--- src/rtl/chunked_adder.sv ---
// chunked_adder: multi-cycle adder, CHUNK bits per clock with in-chunk lookahead; define ADDER_SUB_EN for the sub port
module chunked_adder #(
  parameter int WIDTH = 32,
  parameter int CHUNK = 2
) (
  input  logic             clk,
  input  logic             reset_n,
  input  logic             in_valid,
  output logic             in_ready,
  input  logic [WIDTH-1:0] a,
  input  logic [WIDTH-1:0] b,
  input  logic             cin,
`ifdef ADDER_SUB_EN
  input  logic             sub,
`endif
  output logic             out_valid,
  input  logic             out_ready,
  output logic [WIDTH-1:0] sum,
  output logic             cout,
  output logic             ovf
);
  localparam int NCHUNK = WIDTH / CHUNK;
  localparam int IW = NCHUNK > 1 ? $clog2(NCHUNK) : 1;
  localparam logic [IW-1:0] LAST = IW'(NCHUNK - 1);
  typedef enum logic [1:0] {IDLE, RUN, DONE} state_t;
  state_t state, state_nx;
  logic [WIDTH-1:0] ra, rb, eff_b;
  logic carry, eff_cin, accept, last, pp;
  logic [IW-1:0] idx;
  logic [CHUNK-1:0] ca, cb, g, p, cs;
  logic [CHUNK:0] c;
`ifdef ADDER_SUB_EN
  assign eff_b   = sub ? ~b : b;
  assign eff_cin = sub | cin;
`else
  assign eff_b   = b;
  assign eff_cin = cin;
`endif
  assign in_ready  = state == IDLE;
  assign out_valid = state == DONE;
  assign accept    = in_valid & in_ready;
  assign last      = idx == LAST;
  assign ca = ra[idx*CHUNK +: CHUNK];
  assign cb = rb[idx*CHUNK +: CHUNK];
  assign g  = ca & cb;
  assign p  = ca | cb;
  assign cs = ca ^ cb ^ c[CHUNK-1:0];
  // two-level lookahead: each carry is an OR of generate terms gated by the propagate chain, seeded by the carry register
  always_comb begin
    c = '0;
    pp = 1'b0;
    c[0] = carry;
    for (int i = 0; i < CHUNK; i++) begin
      c[i+1] = g[i];
      pp = p[i];
      for (int j = i - 1; j >= 0; j--) begin
        c[i+1] = c[i+1] | (pp & g[j]);
        pp = pp & p[j];
      end
      c[i+1] = c[i+1] | (pp & carry);
    end
  end
  // state register
  always_ff @(posedge clk or negedge reset_n) begin
    if (!reset_n) state <= IDLE;
    else state <= state_nx;
  end
  // next state: accept in IDLE, finish on last chunk, release on result handshake
  always_comb begin
    state_nx = state;
    state_nx = state == IDLE ? (accept ? RUN : IDLE) :
               state == RUN  ? (last ? DONE : RUN) :
                               (out_ready ? IDLE : DONE);
  end
  // datapath: latch operands on accept, then fold in one chunk per cycle
  always_ff @(posedge clk or negedge reset_n) begin
    if (!reset_n) begin
      ra <= '0;
      rb <= '0;
      carry <= 1'b0;
      idx <= '0;
      sum <= '0;
      cout <= 1'b0;
      ovf <= 1'b0;
    end else if (accept) begin
      ra <= a;
      rb <= eff_b;
      carry <= eff_cin;
      idx <= '0;
    end else if (state == RUN) begin
      sum[idx*CHUNK +: CHUNK] <= cs;
      carry <= c[CHUNK];
      idx <= last ? '0 : idx + 1'b1;
      if (last) begin
        cout <= c[CHUNK];
        ovf <= c[CHUNK] ^ c[CHUNK-1];
      end
    end
  end
endmodule

--- config.mk ---
export PLATFORM = asap7
export DESIGN_NAME = chunked_adder
export DESIGN_NICKNAME = d
export VERILOG_FILES = /design/src/rtl/chunked_adder.sv
export SDC_FILE = /design/constraint.sdc
export NUM_CORES = 1
export LEC_CHECK = 0
export BUFFER_PORTS_ARGS = -buffer_cell BUFx2_ASAP7_75t_R
export CELL_PAD_IN_SITES_DETAIL_PLACEMENT = 0
export CELL_PAD_IN_SITES_GLOBAL_PLACEMENT = 1
export CORE_MARGIN = 1
export CORE_UTILIZATION = 46
export CORNER = TC
export CTS_CLUSTER_DIAMETER = 15
export DETAILED_ROUTE_END_ITERATION = 8
export PLACE_DENSITY = 0.85
export SLEW_MARGIN = 0
export SYNTH_ARGS = -nofsm -noshare
export SYNTH_HDL_FRONTEND = slang
export SYNTH_SLANG_ARGS = --single-unit
--- constraint.sdc ---
# times in ps, capacitances in fF
create_clock -name clk -period 540 [get_ports clk]
set_input_delay 81 -clock clk [delete_from_list [all_inputs] [get_ports clk]]
set_output_delay 81 -clock clk [all_outputs]
set_load 2 [all_outputs]
==> results of run 1 <==
-- flip-flops by register name (all words and copies together), names as in the netlist --
signal	cells
ra	32
ovf	1
state	2
idx	4
carry	1
rb	32
cout	1
sum	32
-- cell usage after synthesis --
| cell | count | area, um^2 |
|---|---|---|
| OA211x2 | 9 | 1.05 |
| AO31x2 | 6 | 1.40 |
| BUFx4f | 3 | 0.350 |
| AO222x2 | 3 | 0.525 |
| OR2x2 | 6 | 0.525 |
| AND2x2 | 21 | 1.84 |
| OA31x2 | 1 | 0.219 |
| OA22x2 | 1 | 0.146 |
| AND3x1 | 12 | 1.05 |
| BUFx6f | 2 | 0.292 |
| BUFx3 | 6 | 0.525 |
| INVx2 | 1 | 0.0583 |
| AO21x1 | 89 | 7.79 |
| AO221x1 | 5 | 0.729 |
| AOI22x1 | 3 | 0.437 |
| AND5x1 | 4 | 0.467 |
| OAI21x1 | 4 | 0.467 |
| AO211x2 | 1 | 0.233 |
| OR3x1 | 10 | 0.875 |
| DFFASRHQNx1 | 105 | 39.8 |
| OR5x1 | 6 | 0.700 |
| AOI21x1 | 9 | 1.05 |
| INVx1 | 60 | 2.62 |
| OR4x1 | 5 | 0.510 |
| BUFx2 | 29 | 2.11 |
| XOR2x2 | 1 | 0.160 |
| NAND2x1 | 32 | 2.80 |
| NOR2x1 | 69 | 6.04 |
| TIEHIx1 | 1 | 0.0437 |
| FAx1 | 2 | 0.408 |
| AO32x1 | 3 | 0.350 |
| NAND3x1 | 1 | 0.160 |
| OA21x2 | 20 | 2.04 |
| OA222x2 | 2 | 0.350 |
| AND4x1 | 11 | 1.12 |
-- cells by family (layout without fill, tap and decap cells) --
logic type / after synthesis / count (layout)
simple gates: 177 / 177
compound gates: 156 / 156
flops: 105 / 105
buf+inv: 101 / 193
fa+ha+maj: 2 / 2
other cells: 1 / 105
xor+xnor: 1 / 1
-- stage by stage --
step	util [%]	total power (uW)	cell area, um^2	setup WS [ps]
global placement	54.4	1240	92.1	80.4
floorplan	-	1120	83.8	95.4
finish	55.6	1390	94.2	68.1
detailed placement	54.4	1250	92.1	78.1
global route	55.6	1450	94.2	49.3
CTS	55.6	1390	94.2	71.1
-- layout make-up --
class / instances / area (um^2)
Clock buffer: 16 / 2.10
Fill cell: 898 / 75.2
Inverter: 61 / 2.68
Multi-Input combinational cell: 336 / 33.4
Sequential cell: 105 / 39.8
Tap cell: 96 / 2.80
Tie cell: 105 / 4.59
Timing Repair Buffer: 116 / 8.76
-- final timing paths --
check / slack [ps] / depth (start not counted) / to / startpoint
worst max-delay path: 68 / 12 / sum[27] / idx[1]
worst min-delay path: 20 / 2 / state[1] / out_ready
worst max register to register: 68 / 12 / sum[27] / idx[1]
worst min register to register: 69 / 2 / sum[2] / sum[2]
max in group asynchronous: 396 / 2 / rb[22] / reset_n
min in group asynchronous: 27 / 1 / sum[6] / reset_n
-- critical path, cell delays in order, from the launching register on --
cell         delay (ps)
DFFASRHQNx1          78
BUFx3                48
AND2x2               34
AO21x1               22
OA211x2              31
OA22x2               31
FAx1                 31
INVx1                20
FAx1                 57
BUFx3                34
OA21x2               27
OR3x1                29
OA21x2               18
-- power groups by stage --
stage               logic (uW)  clock network [uW]  registers (uW)
floorplan                  662                   0             457
CTS                        777                 146             469
global placement           768                   0             474
detailed placement         774                   0             476
finish                     777                 144             468
global route               818                 153             475
-- routing by layer --
layer  up-vias  global-route usage, %  wire length (um)
M1        2096                      -                 -
M2        3036                   21.1               626
M3         362                   17.1               796
M4          59                   2.79               168
M5           0                   2.99                55
M6           0                      0                 0
M7           -                      0                 0
==> flow_summary_export.csv, run 1 <==
group,metric,value,unit
clock_network,clkSinkCount,105,
logic_synthesis,synth_area,79.2,um^2
clock_network,path_clk_slew,30,ps
finish,drive_above_1_share,27.6,%
route,drt_iter0_markers,201,
logic_synthesis,synth-adder-area-share,0.515,%
worst_setup_path,cp_data_arrival_time,534,ps
clock_network,clk_path_buf_depth,2,
timing,hold_violations,0,
finish,layout_common_cells,"105 x DFFASRHQNx1, 105 x TIEHIx1, 104 x BUFx2",
clock_network,cts_tree,"done",
outcome,violations,"max-slew violations",
worst_setup_path,end_kind,"flop",
route,wire_per_inst,1.97,um
global_route,first_global_vias,5115,
timing,period_share,87.4,%
timing,rsz0062_at_grt,"no",
global_route,grt_max_degree,132,
finish,layout.cells.non_filler,835,
placed_design,io_buffers,104,
finish,antenna_cells,0,
power,power_density,14800,nW/um^2
worst_setup_path,cp.required,602,ps
global_route,grt_usage,8.93,%
timing,fin_tns_setup,0,ps
placed_design,hpwl,1190,um
route,wirelength,1650,um
power,p_seq_share,33.7,%
die,initial_core_util,46.8,%
power,p_int,820,uW
logic_synthesis,syn_area_per_cell,0.146,um^2
logic_synthesis,synth_comb_area_leader,"compound AO/OA/AOI/OAI gates",
route,firstDrtPassIters,4,
die,fp.dieH,15.1,um
power,switching_power,569,uW
timing,max_freq,2.12,GHz
logic_synthesis,yosys.area_share.simple,20.3,%
worst_hold_path,hold_path_class,"in2reg",
worst_setup_path,crit_path_start_kind,"flop",
worst_setup_path,criticalPathCategory,"reg2reg",
clock_network,clk_latency,68,ps
die,fp-row-count,48,
route,num_vias,5553,
timing,slew_headroom,-21.4,%
timing,fin_skew,5.69,ps
clock_network,ctsHoldBuffers,0,
clock_network,cts_setup_buffers,0,
flow_run,maxCapViolations,0,
power,clkPwrFrac,10.3,%
power,leakagePower,0.0571,uW
timing,min_period,472,ps
logic_synthesis,synth_xor_area_share,0.202,%
global_route,grt_pass1_wl,2590,um
placed_design,gp_congestion,0.545,
logic_synthesis,synth_cell_type_count,35,
placed_design,dp_cells,819,
timing,worst_pin_slew,388,ps
worst_setup_path,crit_fanout,23,
timing,timing.hold.ws,19.9,ps
die,die_width,15.1,um
finish,area_growth,18.8,%
route,drc,0,
die,coreArea,169,um^2
logic_synthesis,ys_seq_area_share,50.2,%
outcome,status,"finished, violations left",
logic_synthesis,synth-seq-cells,105,
clock_network,ctsResizeCount,0,
logic_synthesis,yosys_warnings,1,
timing,drv_slew,89,
route,ant_nets,0,
power,switching_share,41.0,%
die,io_pins,105,
logic_synthesis,synth_compound_area_share,21.2,%
logic_synthesis,netlist_instances,543,
timing,finalSetupViolCount,0,
clock_network,htreeDepth,3,
route,viasPerCell,6.65,
clock_network,numCtsBuffers,9,
clock_network,clockRootBuffer,"BUFx4",
power,irDropWorstVdd,6.88,mV
die,dieArea,229,um^2
finish,nets,805,
global_route,overflow,0,
power,comb_power_share,56.0,%
Note: power is estimated with default switching activity, not from simulation.
==> run 2: changes to the inputs <==
--- a/config.mk
+++ b/config.mk
@@ -5,15 +5,16 @@
 export SDC_FILE = /design/constraint.sdc
 export NUM_CORES = 1
 export LEC_CHECK = 0
+export ABC_AREA = 1
 export BUFFER_PORTS_ARGS = -buffer_cell BUFx2_ASAP7_75t_R
 export CELL_PAD_IN_SITES_DETAIL_PLACEMENT = 0
 export CELL_PAD_IN_SITES_GLOBAL_PLACEMENT = 1
 export CORE_MARGIN = 1
-export CORE_UTILIZATION = 46
+export CORE_UTILIZATION = 42
 export CORNER = TC
 export CTS_CLUSTER_DIAMETER = 15
 export DETAILED_ROUTE_END_ITERATION = 8
-export PLACE_DENSITY = 0.85
+export PLACE_DENSITY = 0.82
 export SLEW_MARGIN = 0
 export SYNTH_ARGS = -nofsm -noshare
 export SYNTH_HDL_FRONTEND = slang
==> constraint.sdc (replaced) <==
# times in ps, capacitances in fF
create_clock -name clk -period 430 [get_ports clk]
set_input_delay 64.5 -clock clk [delete_from_list [all_inputs] [get_ports clk]]
set_output_delay 64.5 -clock clk [all_outputs]
set_load 2 [all_outputs]
==> flow_summary_export.csv, run 2 <==
group,metric,value,unit
outcome,status,"finished, violations left",
outcome,violations,"max-slew violations",
clock_network,clk_path_buf_depth,2,
clock_network,clockRootBuffer,"BUFx4",
clock_network,path_clk_slew,28,ps
clock_network,htreeDepth,3,
worst_setup_path,end_kind,"flop",
power,leakagePower,0.0650,uW
flow_run,maxCapViolations,0,
global_route,grt_pass1_wl,2770,um
worst_setup_path,cp_data_arrival_time,488,ps
worst_setup_path,critPathMaxStageDelay,83,ps
timing,max_freq,2.34,GHz
die,initial_core_util,42.6,%
finish,multiInputGateArea,37.9,um^2
worst_setup_path,cp_top_family,"buffers and inverters",
worst_setup_path,crit_fanout,7,
route,ant_nets,0,
die,coreArea,198,um^2
logic_synthesis,synth_area,84.2,um^2
die,dieArea,261,um^2
finish,antenna_cells,0,
power,power_density,19100,nW/um^2
clock_network,numCtsBuffers,9,
worst_setup_path,cp_slowest_cell,"DFFASRHQNx1",
die,fp.dieH,16.2,um
finish,layout_common_cells,"106 x BUFx2, 105 x DFFASRHQNx1, 105 x TIEHIx1",
timing,min_period,427,ps
timing,hold_violations,0,
route,wirelength,1700,um
worst_setup_path,crit_path_cell_trace,"BUFx6f > NOR2x2 > NAND2x1 > NAND2x1 > OAI21x1 > AOI21x1 > NOR2x1 > FAx1 > INVx1 > FAx1 > BUFx3 > INVx3 > NOR2x2 > BUFx6f > NAND3x1 > NAND2x1",
die,fp-row-count,52,
placed_design,postPlaceCellArea,100,um^2
clock_network,cts_tree,"done",
logic_synthesis,ys.flop_type,"DFFASRHQNx1",
logic_synthesis,async_reset_ff_share,100,%
route,drc,0,
logic_synthesis,synth_common_cells,"105 x DFFASRHQNx1, 94 x NOR2x1, 82 x AO21x1, 81 x INVx1, 60 x NAND2x1",
die,die_width,16.2,um
power,irDropWorstVdd,7.70,mV
route,firstDrtPassIters,4,
route,drt_iter0_markers,101,
timing,rsz0062_at_grt,"yes",
finish,top_regs,"ra (32), rb (32), sum (32)",
finish,fin_area,103,um^2
worst_setup_path,criticalPathCategory,"reg2reg",
worst_hold_path,hold_path_class,"in2reg",
global_route,first_global_vias,5572,
finish,final_common_cell,"BUFx2",
logic_synthesis,synth_top_area_cell,"DFFASRHQNx1",
logic_synthesis,synth_area_leaders,"DFFASRHQNx1 47%, NOR2x1 9.8%, AO21x1 8.5%",
logic_synthesis,ys_seq_area_share,47.3,%
timing,finalSetupViolCount,0,
finish,regArea,39.8,um^2
logic_synthesis,synth_top_area_share,47.3,%
timing,fin_skew,4.87,ps
worst_setup_path,cp_num_buf_inv,5,
timing,slew_headroom,-18.5,%
logic_synthesis,syn_area_per_cell,0.141,um^2
logic_synthesis,netlist_instances,597,
finish,area_growth,22.1,%
worst_setup_path,crit_path_start_kind,"flop",
timing,worst_pin_slew,379,ps
power,power.total,1960,uW
global_route,grt_max_degree,133,
worst_setup_path,cp.required,491,ps
logic_synthesis,synth_cell_type_count,34,
route,num_vias,5658,
placed_design,hpwl,1310,um
route,wire_per_inst,1.82,um
timing,drv_slew,84,
finish,fillerInstances,1091,
route,viasPerCell,6.05,
timing,period_share,99.3,%
clock_network,clkSinkCount,105,
placed_design,io_buffers,104,
global_route,grt_usage,8.15,%
die,io_pins,105,
finish,nets,900,
logic_synthesis,yosys_warnings,1,
clock_network,clk_latency,67,ps
timing,fin_tns_setup,0,ps
global_route,overflow,0,
finish,drive_above_1_share,26.0,%
logic_synthesis,synth-seq-cells,105,
worst_setup_path,critPathMostFrequentCell,"NAND2x1",
placed_design,gp_congestion,0.563,
logic_synthesis,synth.most_common_cell,"DFFASRHQNx1",
-- run 2: changes by cell type in the layout (fill, tap and decap cells not counted), moves of 16 or more --
cell,delta
BUFx3,+19
INVx1,+19
NAND2x1,+28
NOR2x1,+23
OA21x2,-16
OAI21x1,+25
-- run 2: final timing paths --
check / start / endpoint / slack (ps) / cells after the start
min: b[19] / rb[19] / 14 / 2
max in group asynchronous: reset_n / sum[3] / 256 / 2
min reg2reg: sum[12] / sum[12] / 56 / 1
min in group asynchronous: reset_n / sum[27] / 15 / 1
max: idx[0] / sum[7] / 3 / 16
max reg2reg: idx[0] / sum[7] / 3 / 16
-- run 2: cells by family (layout without fill, tap and decap cells) --
kind of cell | after synthesis | after routing | share of synthesized area, %
flip-flops | 105 | 105 | 47.3
adder cells (fa/ha/maj) | 2 | 2 | 0.485
other | 1 | 105 | 0.0519
buffers and inverters | 115 | 245 | 7.95
AO/OA/AOI/OAI | 150 | 150 | 18.2
XOR/XNOR | 2 | 2 | 0.381
AND/OR/NAND/NOR | 222 | 222 | 25.6
-- run 2: metal layers --
metal	global-route usage, %	part of all wire (%)	wire (um)
M7	0	0	0
M6	0	0	0
M5	2.53	3.3	56
M4	2.21	7.9	134
M3	16.5	50	858
M2	18.7	38	653
-- run 2: final cells by class --
class	instances	share of cell area, %
Sequential cell	105	38.7
Timing Repair Buffer	146	11.7
Tap cell	104	2.95
Multi-Input combinational cell	376	36.9
Inverter	86	3.82
Tie cell	105	4.47
Clock buffer	13	1.48
-- run 2: what timing repair did --
action / 4_1_cts / 5_1_grt
setup buffers: 6 / 1
gates resized for setup: 2 / 6
gates cloned: 1 / 0
hold buffers: 0 / 1
pin swaps: 4 / 11
endpoints found under the hold margin: 0 / 1
setup endpoints to repair: 32 / 14
-- run 2: where the power goes --
group / total, uW / switching, uW / internal (uW)
clock network: 150 / 86.9 / 63.5
logic: 1230 / 682 / 552
registers: 579 / 107 / 472
total: 1960 / 876 / 1090
-- run 2: stage by stage --
step	hold WS (ps)	cells	setup slack, ps	util, %
after detailed placement	57.2	913	-35.3	50.5
after CTS	1.88	933	0.420	51.7
final	13.6	935	2.81	51.9
after floorplan	43.3	701	-6.49	-
after global placement	57.5	913	-25.3	50.5
after global routing	8.71	935	-13.5	51.9
-- run 2: worst register-to-register path, stage by stage (launching register included) --
cell and delay (ps):
DFFASRHQNx1 83, BUFx6f 30, NOR2x2 24, NAND2x1 16, NAND2x1 13, OAI21x1 12
AOI21x1 16, NOR2x1 18, FAx1 32, INVx1 22, FAx1 55, BUFx3 28
INVx3 12, NOR2x2 14, BUFx6f 21, NAND3x1 17, NAND2x1 11
